==> config.mk <==
export PLATFORM = ihp-sg13g2
export DESIGN_NAME = clken_gen
export DESIGN_NICKNAME = d
export VERILOG_FILES = /design/src/rtl/clken_gen.sv
export SDC_FILE = /design/constraint.sdc
export NUM_CORES = 1
export LEC_CHECK = 0
export ABC_AREA = 1
export BUFFER_PORTS_ARGS = -buffer_cell sg13g2_buf_2
export CAP_MARGIN = 20
export CORE_ASPECT_RATIO = 1.25
export CORE_MARGIN = 22
export CORE_UTILIZATION = 55
export DETAILED_ROUTE_END_ITERATION = 6
export GPL_ROUTABILITY_DRIVEN = 0
export PLACE_DENSITY = 0.76
export SETUP_SLACK_MARGIN = 0.5
export SYNTH_ARGS = -nofsm -noshare
export SYNTH_HDL_FRONTEND = slang
export SYNTH_SLANG_ARGS = --single-unit
==> constraint.sdc <==
create_clock -name clk -period 4.8 [get_ports clk]
set_input_delay 0.96 -clock clk [delete_from_list [all_inputs] [get_ports clk]]
set_output_delay 0.96 -clock clk [all_outputs]
set_load 0.05 [all_outputs]
==> src/rtl/clken_gen.sv <==
// Purpose : multi-channel programmable clock-enable generator; per-channel tick strobe and square wave.
// Latency : tick/clk_out are registered, so a terminal count shows up one clk after the edge that reaches it.
// Backpressure: cfg_ready = !pend[cfg_ch]; only one divisor update may be outstanding per channel.
// Ports   : clk/arst (async, active-high) | en (count enable), sync (phase restart)
//           cfg_valid/cfg_ready/cfg_ch/cfg_div (divisor update) | tick, clk_out (per-channel outputs)
module clken_gen #(
    parameter int          NCH       = 4,
    parameter int          W         = 16,
    parameter int unsigned RESET_DIV = 2,
    localparam int         CHW       = (NCH > 1) ? $clog2(NCH) : 1
) (
    input  logic           clk,
    input  logic           arst,
    input  logic           en,
    input  logic           sync,
    input  logic           cfg_valid,
    output logic           cfg_ready,
    input  logic [CHW-1:0] cfg_ch,
    input  logic [W-1:0]   cfg_div,
    output logic [NCH-1:0] tick,
    output logic [NCH-1:0] clk_out
);

    localparam logic [W-1:0] RST_DIV = W'(RESET_DIV);
    localparam logic [W-1:0] RST_CNT = (RESET_DIV == 0) ? '0 : W'(RESET_DIV - 1);

    logic [W-1:0]   div_q  [NCH];
    logic [W-1:0]   div_d  [NCH];
    logic [W-1:0]   nxt_q  [NCH];
    logic [W-1:0]   nxt_d  [NCH];
    logic [W-1:0]   cnt_q  [NCH];
    logic [W-1:0]   cnt_d  [NCH];
    logic [NCH-1:0] pend_q;
    logic [NCH-1:0] pend_d;
    logic [NCH-1:0] tick_q;
    logic [NCH-1:0] tick_d;
    logic [NCH-1:0] clk_out_q;
    logic [NCH-1:0] clk_out_d;

    // Counter reload for a divisor d: d-1, with d=0 (disabled) parking at 0.
    function automatic logic [W-1:0] load_val(input logic [W-1:0] d);
        return (d == '0) ? '0 : d - W'(1);
    endfunction

    // Out-of-range channel numbers match nothing, so they read as ready and are dropped.
    always_comb begin
        cfg_ready = 1'b1;
        for (int i = 0; i < NCH; i++) begin
            if (cfg_ch == CHW'(i)) begin
                cfg_ready = ~pend_q[i];
            end
        end
    end

    always_comb begin
        logic         hit;
        logic [W-1:0] new_div;
        hit     = 1'b0;
        new_div = '0;
        for (int i = 0; i < NCH; i++) begin
            div_d[i]     = div_q[i];
            nxt_d[i]     = nxt_q[i];
            cnt_d[i]     = cnt_q[i];
            pend_d[i]    = pend_q[i];
            tick_d[i]    = 1'b0;
            clk_out_d[i] = clk_out_q[i];

            // hit implies pend_q[i]==0, so a new write never collides with an apply below.
            hit = cfg_valid && cfg_ready && (cfg_ch == CHW'(i));

            if (sync) begin
                // A write landing with sync is treated as already pending, so it wins.
                new_div      = hit ? cfg_div : (pend_q[i] ? nxt_q[i] : div_q[i]);
                div_d[i]     = new_div;
                cnt_d[i]     = load_val(new_div);
                pend_d[i]    = 1'b0;
                clk_out_d[i] = 1'b0;
                if (hit) begin
                    nxt_d[i] = cfg_div;
                end
            end else begin
                if (div_q[i] == '0) begin
                    // Disabled channel: outputs parked; a pending divisor applies at once.
                    clk_out_d[i] = 1'b0;
                    cnt_d[i]     = '0;
                    if (pend_q[i]) begin
                        div_d[i]  = nxt_q[i];
                        cnt_d[i]  = load_val(nxt_q[i]);
                        pend_d[i] = 1'b0;
                    end
                end else if (en) begin
                    if (cnt_q[i] != '0) begin
                        cnt_d[i] = cnt_q[i] - W'(1);
                    end else begin
                        tick_d[i]    = 1'b1;
                        clk_out_d[i] = ~clk_out_q[i];
                        if (pend_q[i]) begin
                            div_d[i]  = nxt_q[i];
                            cnt_d[i]  = load_val(nxt_q[i]);
                            pend_d[i] = 1'b0;
                        end else begin
                            cnt_d[i] = load_val(div_q[i]);
                        end
                    end
                end
                if (hit) begin
                    nxt_d[i]  = cfg_div;
                    pend_d[i] = 1'b1;
                end
            end
        end
    end

    always_ff @(posedge clk or posedge arst) begin
        if (arst) begin
            for (int i = 0; i < NCH; i++) begin
                div_q[i] <= RST_DIV;
                nxt_q[i] <= RST_DIV;
                cnt_q[i] <= RST_CNT;
            end
            pend_q    <= '0;
            tick_q    <= '0;
            clk_out_q <= '0;
        end else begin
            for (int i = 0; i < NCH; i++) begin
                div_q[i] <= div_d[i];
                nxt_q[i] <= nxt_d[i];
                cnt_q[i] <= cnt_d[i];
            end
            pend_q    <= pend_d;
            tick_q    <= tick_d;
            clk_out_q <= clk_out_d;
        end
    end

    assign tick    = tick_q;
    assign clk_out = clk_out_q;

endmodule

==> results of run 1 <==
-- synthesized netlist by cell type (all sizes together) (5+ instances only) --
master	number
nand2	351
nor2	322
a21oi	271
o21ai	231
inv	225
dfrbpq	204
buf	156
xnor2	86
a21o	73
nor3	49
nand2b	42
nand3	42
a221oi	23
a22oi	20
nor2b	20
nand4	19
xor2	17
and2	12
nor4	7
or3	6
and3	5
-- sequential cells by signal, summed over array words and instances (netlist names) --
register and count:
cnt_q 64, div_q 64, nxt_q 64, clk_out 4, pend_q 4, tick 4
-- power breakdown --
group / internal (W) / switching [W]
clock: 0.000920 / 0.000521
combinational: 0.000440 / 0.000662
sequential: 0.00272 / 0.000188
total: 0.00408 / 0.00137
-- cell families (layout without fill, tap and decap cells) --
family                 after synthesis  count (layout)  share of synthesized area
AND/OR/NAND/NOR                    880             880                     0.2636
AO/OA/AOI/OAI                      618             618                     0.2164
flip-flops                         204             204                     0.3535
buffers and inverters              381             439                     0.1137
XOR/XNOR                           103             103                    0.05288
-- per-layer routing --
| layer | global-route usage | vias to the layer above |
|---|---|---|
| Metal1 | - | 7405 |
| Metal2 | 0.2736 | 7004 |
| Metal3 | 0.1526 | 665 |
| Metal4 | 0.005783 | 8 |
| Metal5 | 0 | - |
-- through the flow --
stage	setup WS (ps)	util
finish	1139	0.5771
floorplan	1807	-
detailed placement	919.4	0.5494
global placement	976.8	0.5494
global route	966.8	0.5771
CTS	1259	0.5771
-- final timing paths --
check	to	slack (ps)	start	depth (start not counted)
hold reg to reg	clk_out[2]	280	clk_out[2]	1
max in group asynchronous	cnt_q[18]	2850	arst	6
min in group asynchronous	cnt_q[15]	1090	arst	3
setup / recovery	cnt_q[16]	1140	cfg_ch[0]	18
hold / removal	clk_out[2]	280	clk_out[2]	1
setup reg to reg	cnt_q[16]	1560	pend_q[0]	17
-- layout make-up --
type                       count  area (um2)
fill                        2871       21370
multi-input combinational   1601       15070
sequential                   204        9994
clock buffer                  33        1388
timing repair buffer         180        1363
inverter                     225        1339
clock inverter                 1       10.89
==> metrics.md, run 1 <==
| Metric | Value |
|---|---|
| Ports | `32` |
| Max Root-Sink Buffers | `3` |
| DP Cell Count | `2210` |
| Setup CP Type | `in2reg` |
| Final Setup Violations | `0` |
| Slew Limit Fails | `0` |
| Vias in the first global route | `14230` |
| Post-synthesis sequential area ratio | `0.3535` |
| Status | `finished, final reports clean` |
| Syn Nets | `2209` |
| Cell taking the most area after synthesis | `dfrbpq_1` |
| Placeable Area | `50530 um2` |
| Pin count of the biggest net entering global routing | `9` |
| # clock sinks | `204` |
| Min Tclk post-route | `3661 ps` |
| CP cell instances | `buf_2 > nor2_2 > nand2_2 > nand3_1 > nand4_1 > buf_1 > a21oi_1 > nand4_1 > nor3_2 > nand4_1 > nor3_2 > nand4_1 > nand2_1 > nand2_1 > buf_1 > nand2b_1 > nand2_1 > nand2_1` |
| First-pass GRT wire length | `92840 um` |
| Finished Layout Cells | `2244` |
| Die Wd | `246.8 um` |
| PortBufs | `31` |
| Post-CTS resize count | `0` |
| Via count | `15080` |
| Syn. warnings | `1` |
| DRT Pass-1 Iters | `5` |
| Clock Root Buffer | `buf_8` |
| CTS buffer count | `31` |
| Top FF cell, synth | `dfrbpq_1` |
| Share of cells above drive strength 1 | `0.1061` |
| Max Cap Viol | `0` |
| Initial Util | `0.5595` |
| Crit-path slowest cell | `nand4_1` |
| DRC violations left | `0` |
| Unrepaired setup endpoints after global routing | `false` |
| Pwr dens | `186.9 nW/um2` |
| Max-fanout violation count | `0` |
| Tap cells | `0` |
| Design Power | `0.005449 W` |
| Die ar. | `73420 um2` |
| Placed Instance Area | `27760 um2` |
| Post-synthesis sequential element count | `204` |
| Post-Synthesis Cells | `2186` |
| Critical Path Start Type | `input pin` |
| Data required, critical path | `4990 ps` |
| Routed wl Metal3 | `24160 um` |
| Hold Buf Count CTS | `0` |
| Antenna fix cells | `0` |
| Fin nets | `2266` |
| Postcts setup bufs | `0` |
| H-tree depth | `2` |
| DRT Wirelength | `59430 um` |
| Max layer used | `Metal5` |
| Initial antenna violation count | `0` |
| Final HPWL DP | `46560 um` |
| Die Y | `297.5 um` |
| Worst Path Max Fanout | `8` |
| WP buf/inv | `3` |
| WL/cell | `26.48 um` |
| Max Freq | `273.2 MHz` |
| Later-pin clock latency in the skew report | `310 ps` |
| Hold WC Path Type | `reg2reg` |
| VDD IR max | `0.005854 V` |
| WHS | `284.0 ps` |
| Mean Syn Cell Area | `12.93 um2` |
| Fin. Hold Viols | `0` |
| CP Data Arrival Time | `3850 ps` |
| Relative slew margins | `0.8071` |
| Top cells by area, synth | `dfrbpq_1 35%, a21oi_1 8.2%, nand2_1 7.8%, o21ai_1 7.4%, nor2_1 7.1%` |
| Setup TNS Final | `0 ps` |
| Commonest cells after routing, fill and taps aside | `304 x nand2_1, 277 x nor2_1, 255 x a21oi_1, 231 x o21ai_1, 204 x dfrbpq_1` |
| Yosys cell types | `37` |
| Post-Syn Area | `28270 um2` |
| Metal4 WL post-DR | `4585 um` |
| Area grow syn2layout | `3.138%` |
| WL Metal2 | `30620 um` |
| Site row count | `66` |
| GRT Total Usage | `0.1045` |
| Period Utilization, post-route | `0.7626` |
| Largest delay contributor family on the critical path | `simple AND/OR/NAND/NOR gates` |
| CTS tree | `done` |
| Max incr delay on CP | `430 ps` |
| Yosys top cell area share | `0.3535` |
| Vias/cell | `6.721` |
| Fin area | `29160 um2` |
| Most common cell after layout, fill and taps aside | `nand2_1` |
| DRC marker count from the first detailed-route iteration | `940` |
| Layout Skew | `5.847 ps` |
| CTS clk-pin slew, worst paths | `30 ps` |
| Worst Tran Pin Value | `483.7 ps` |
| Leak | `1472 nW` |
| Grt ovf | `0` |
| Final ANT Viol Nets | `0` |
| CP endpoint kind | `register` |
(Power assumes the default switching activity.)
==> run 2: changes to the inputs <==
Clock period 4.8 ns to 2.94 ns, I/O delays scaled along.
==> run 2 against run 1 <==
Against the previous run: worst hold slack worse by 6.1 ps; power increased by 70%; clock skew is 5.5 ps higher; register-to-register slack lost 1100 ps; critical path type unchanged; largest cell class unchanged; highest routed layer unchanged.
==> metrics.md, run 2 (synthesis results as in run 1) <==
| Metric | Value |
|---|---|
| Worst Tran Pin Value | `298.9 ps` |
| Die Wd | `246.8 um` |
| # clock sinks | `204` |
| Later-pin clock latency in the skew report | `320 ps` |
| VDD IR max | `0.007284 V` |
| Max Freq | `407.3 MHz` |
| Setup TNS Final | `0 ps` |
| Initial antenna violation count | `0` |
| Leak | `1319 nW` |
| Data required, critical path | `3140 ps` |
| Crit-path slowest cell | `nand4_1` |
| Fin nets | `2544` |
| Largest delay contributor family on the critical path | `simple AND/OR/NAND/NOR gates` |
| Period Utilization, post-route | `0.8350` |
| Via count | `16470` |
| Setup CP Type | `in2reg` |
| Layout Skew | `11.35 ps` |
| Placeable Area | `50530 um2` |
| CTS clk-pin slew, worst paths | `30 ps` |
| WP buf/inv | `5` |
| Clock Root Buffer | `buf_8` |
| Hold Path Depth | `1` |
| Worst flop-to-flop path startpoint | `div_q[49]` |
| Die Y | `297.5 um` |
| PortBufs | `31` |
| CTS buffer count | `31` |
| Area grow syn2layout | `15.24%` |
| Clock Power Share | `0.256` |
| Gate power share | `0.229` |
| Tap cells | `0` |
| Pin count of the biggest net entering global routing | `9` |
| Antenna fix cells | `0` |
| Max incr delay on CP | `160 ps` |
| Commonest cells after routing, fill and taps aside | `342 x buf_1, 264 x nor2_1, 231 x nand2_1, 231 x o21ai_1, 199 x a21oi_1` |
| CP dominant cell by count | `nand2_2` |
| Slew Limit Fails | `0` |
| H-tree depth | `2` |
| Final Setup Violations | `0` |
| FF-to-FF path depth | `21` |
| Share of cells above drive strength 1 | `0.1927` |
| Min Tclk post-route | `2455 ps` |
| Grt ovf | `0` |
| Critical Path Start Type | `input pin` |
| Sequential share of power | `0.515` |
| Max Root-Sink Buffers | `3` |
| Max Cap Viol | `0` |
| Vias in the first global route | `14750` |
| Most common cell after layout, fill and taps aside | `buf_1` |
| Finished Core Util | `0.6448` |
| Hold WC Path Type | `reg2reg` |
| CP endpoint kind | `register` |
| DRC violations left | `0` |
| Psw | `0.002413 W` |
| Worst Path Max Fanout | `7` |
| Unrepaired setup endpoints after global routing | `true` |
| DRT Wirelength | `65460 um` |
| DRC marker count from the first detailed-route iteration | `1236` |
| Design Power | `0.009246 W` |
| CP Data Arrival Time | `2660 ps` |
| Max-fanout violation count | `0` |
| Initial Util | `0.5595` |
| CTS tree | `done` |
| Hold Buf Count CTS | `0` |
| Int Pwr | `0.006832 W` |
| Hold worst-path end | `clk_out[1]` |
| WL/cell | `25.96 um` |
| DRT Pass-1 Iters | `5` |
| Pwr dens | `283.8 nW/um2` |
| Status | `finished, final reports clean` |
| First-pass GRT wire length | `96520 um` |
| Fin. Hold Viols | `0` |
| Site row count | `66` |
| Ports | `32` |
| Vias/cell | `6.529` |
| HP Start | `clk_out[1]` |
| Final HPWL DP | `48020 um` |
| Die ar. | `73420 um2` |
| Biggest regs | `cnt_q x64, div_q x64, nxt_q x64` |
| GRT Total Usage | `0.1092` |
| R2R Path End | `cnt_q[61]` |
| Relative slew margins | `0.8808` |
| Switching share of power | `0.2610` |
| Final ANT Viol Nets | `0` |
| CP cell instances | `buf_16 > nor2_2 > nand2_2 > nand3_1 > buf_1 > nand4_1 > buf_8 > nand2b_1 > nand2_2 > nor2_2 > nand4_1 > nor3_2 > nand4_1 > buf_4 > nor3_2 > nand4_1 > nand2_1 > nand2_2 > buf_8 > nand2_2 > nand2_2 > nand2_2` |
| Reg2Reg Setup Slack | `510 ps` |
[run 2: cell types whose count changed in the layout (fill, tap and decap cells not counted), moves of 10 or more]
cell      before  now
dfrbpq_2       0   10
nor2_2        45   58
dfrbpq_1     204  194
buf_4          0   17
nand2_1      304  231
a21oi_2       16   72
buf_8          5   28
buf_1        149  342
nand2_2       47  120
buf_2         31   72
a21oi_1      255  199
nor2_1       277  264
[run 2: final cells by class]
type,count,area (um2)
fillers,2636,17950
flip-flops and latches,204,10010
repair buffers,458,4106
clock inverters,1,10.89
inverters,225,1368
multi-input cells,1601,15700
clock buffers,33,1388
[run 2: worst max path at each step]
stage               startpoint         to  slack, ps  cells past startpoint
finish               cfg_ch[1]  cnt_q[48]        490                     22
global route          cnt_q[2]  cnt_q[10]        330                     25
CTS                   div_q[0]   cnt_q[0]        500                     21
detailed placement   cfg_ch[0]  cnt_q[30]         10                     18
global placement     cfg_ch[0]  cnt_q[30]         70                     18
floorplan            cfg_ch[0]  cnt_q[36]        320                     25
[run 2: per-stage QoR]
stage          cell area, um2  hold slack, ps  worst slack [ps]  std cells
4_1_cts                 30310           282.3             500.1       2352
6_report                32580           277.9             485.0       2522
5_1_grt                 32580           298.9             326.6       2522
3_5_place_dp            28530           276.0             11.73       2281
3_3_place_gp            28530           269.7             71.77       2281
2_1_floorplan           28470           280.8             320.8       2186
[run 2: per-layer routing]
metal | wire length [um] | share of wire | track usage
Metal2 | 33210 | 0.51 | 0.2824
Metal3 | 25500 | 0.39 | 0.1566
Metal4 | 6701 | 0.10 | 0.01286
Metal5 | 53 | 0.00081 | 0
[run 2: power by group through the flow]
| stage | Clock, W | Combinational, W | Sequential [W] |
|---|---|---|---|
| 6_report | 0.00237 | 0.00212 | 0.00476 |
| 5_1_grt | 0.00247 | 0.00233 | 0.00480 |
| 4_1_cts | 0.00236 | 0.00188 | 0.00474 |
| 3_5_place_dp | 0 | 0.00184 | 0.00477 |
| 3_3_place_gp | 0 | 0.00180 | 0.00475 |
| 2_1_floorplan | 0 | 0.00157 | 0.00464 |
[run 2: timing repair]
| action | CTS | global route |
|---|---|---|
| endpoints found under the setup margin | 128 | 133 |
| setup buffers | 37 | 170 |
| pin swaps | 29 | 95 |
| gates resized for setup | 30 | 202 |
==> run 3: changes to the inputs <==
Clock period 2.94 ns to 1.99 ns, I/O delays scaled along.
==> run 3 against run 2 <==
Against the previous run: the flow now finishes with violations (negative setup slack); clock power grew 49%; critical path depth grew 7; via count grew 21%; first-iteration DRC count grew 61%; routed wire length grew 26%; worst hold slack gained 22 ps; critical path type unchanged; highest routed layer unchanged.
==> metrics.md, run 3 (synthesis results as in run 1) <==
| Metric | Value |
|---|---|
| Status | `complete, but fails checks` |
| Failing checks | `negative setup slack` |
| Commonest cells after routing, fill and taps aside | `771 x buf_1, 245 x nor2_1, 231 x o21ai_1, 193 x a21oi_1, 193 x dfrbpq_1` |
| Finished Layout Cells | `3051` |
| VDD IR max | `0.01168 V` |
| Initial antenna violation count | `0` |
| Metal3 usage | `0.1720` |
| WL Metal2 | `38690 um` |
| Die ar. | `73420 um2` |
| DP Cell Count | `2657` |
| Biggest regs | `cnt_q x64, div_q x64, nxt_q x64` |
| Largest delay contributor family on the critical path | `buffers and inverters` |
| Metal2 Resource Use GR | `0.3560` |
| Top Usage Layer GRT | `Metal2` |
| Max Cap Viol | `0` |
| Fin nets | `3073` |
| Seq. cell area | `10010 um2` |
| Most common cell after layout, fill and taps aside | `buf_1` |
| Antenna fix cells | `0` |
| Final ANT Viol Nets | `0` |
| DRT Pass-1 Iters | `5` |
| Finished Core Util | `0.7540` |
| Crit-path slowest cell | `nand3_1` |
| PortBufs | `31` |
| CTS tree | `done` |
| Unrepaired setup endpoints after global routing | `true` |
| Worst Tran Pin Value | `381.1 ps` |
| Grt ovf | `0` |
| Crit path depth | `29` |
| Ports | `32` |
| Metal4 WL post-DR | `14930 um` |
| First-pass GRT wire length | `118600 um` |
| Tap cells | `0` |
| DRC violations left | `0` |
| Fill cells | `1961` |
| Metal4 Use GR | `0.03311` |
| DRT Wirelength | `82580 um` |
| Layout Skew | `10.39 ps` |
| Period Utilization, post-route | `1.244` |
| Die Wd | `246.8 um` |
| Placeable Area | `50530 um2` |
| Die Y | `297.5 um` |
| H-tree depth | `2` |
| Hold Path Depth | `1` |
| Worst Path Max Fanout | `5` |
| Final HPWL DP | `52830 um` |
| Max-fanout violation count | `0` |
| GRT Total Usage | `0.1342` |
| Area grow syn2layout | `34.77%` |
| Area of the multi-input gates | `16040 um2` |
| Fin. Hold Viols | `0` |
| Initial Util | `0.5595` |
| Min Tclk post-route | `2476 ps` |
| CTS clk-pin slew, worst paths | `30 ps` |
| Max Freq | `403.9 MHz` |
| Slack of the critical path | `-485.7 ps` |
| Data required, critical path | `2170 ps` |
| CTS buffer count | `31` |
| Site row count | `66` |
| Later-pin clock latency in the skew report | `310 ps` |
| CP Data Arrival Time | `2660 ps` |
| Hold WC Path Type | `reg2reg` |
| DRC marker count from the first detailed-route iteration | `1996` |
| Max incr delay on CP | `130 ps` |
| Slew Limit Fails | `0` |
| Critical Path Start Type | `input pin` |
| Share of cells above drive strength 1 | `0.2235` |
| Pin count of the biggest net entering global routing | `9` |
| # clock sinks | `204` |
| CP endpoint kind | `register` |
| Relative slew margins | `0.8480` |
| Final Setup Violations | `137` |
| Max Root-Sink Buffers | `3` |
| Clock Root Buffer | `buf_8` |
| FF-to-FF path depth | `28` |
| Routed wl Metal3 | `28780 um` |
| Setup CP Type | `in2reg` |
| Leak | `1136 nW` |
| WL/cell | `27.07 um` |
| Vias/cell | `6.534` |
| Vias in the first global route | `17780` |
| WP buf/inv | `19` |
| Via count | `19930` |
| Pwr dens | `385.5 nW/um2` |
| CP dominant cell by count | `buf_1` |
## run 3: cell count changes in the layout (fill, tap and decap cells not counted), sizes merged
| cell | previous run | this run |
|---|---|---|
| buf | 491 | 1020 |
## run 3: metal layers
| metal | up-vias | share of wire |
|---|---|---|
| Metal5 | - | 0.0021 |
| Metal4 | 37 | 0.18 |
| Metal3 | 1835 | 0.35 |
| Metal2 | 8996 | 0.47 |
| Metal1 | 9066 | - |
## run 3: repair_timing
action,4_1_cts,5_1_grt
endpoints found under the setup margin,152,164
gates resized for setup,172,144
pin swaps,62,77
hold buffers,0,0
endpoints found under the hold margin,0,0
setup buffers,296,64
gates cloned,0,0
## run 3: final timing paths
path | from | to | slack (ps)
worst max-delay path | cfg_ch[0] | cnt_q[33] | -490
worst min-delay path | clk_out[2] | clk_out[2] | 300
worst max register to register | pend_q[2] | cnt_q[33] | -470
worst min register to register | clk_out[2] | clk_out[2] | 300
max in group asynchronous | arst | cnt_q[36] | 1020
min in group asynchronous | arst | nxt_q[11] | 430
## run 3: where the power goes
group / switching (W) / internal (W)
logic: 0.00230 / 0.00181
registers: 0.000482 / 0.00656
clock network: 0.00131 / 0.00222
## run 3: cell type report
type	count	area share
clock buffer	33	0.03643
multi-input combinational	1601	0.4210
clock inverter	1	0.0002857
inverter	225	0.03700
timing repair buffer	987	0.2425
sequential	204	0.2628
## run 3: stage by stage
stage          hold WS (ps)  instance area (um2)  worst slack [ps]  setup TNS [ps]  power (W)
6_report              299.8                38100            -485.7          -30960    0.01469
5_1_grt               320.6                38100            -599.4          -48850    0.01516
4_1_cts               300.9                36980            -226.3          -12020    0.01412
3_5_place_dp          281.3                32210            -625.2          -41300    0.01020
3_3_place_gp          276.4                32210            -538.3          -32200    0.01008
2_1_floorplan         280.8                29410            -439.2          -23320   0.009270
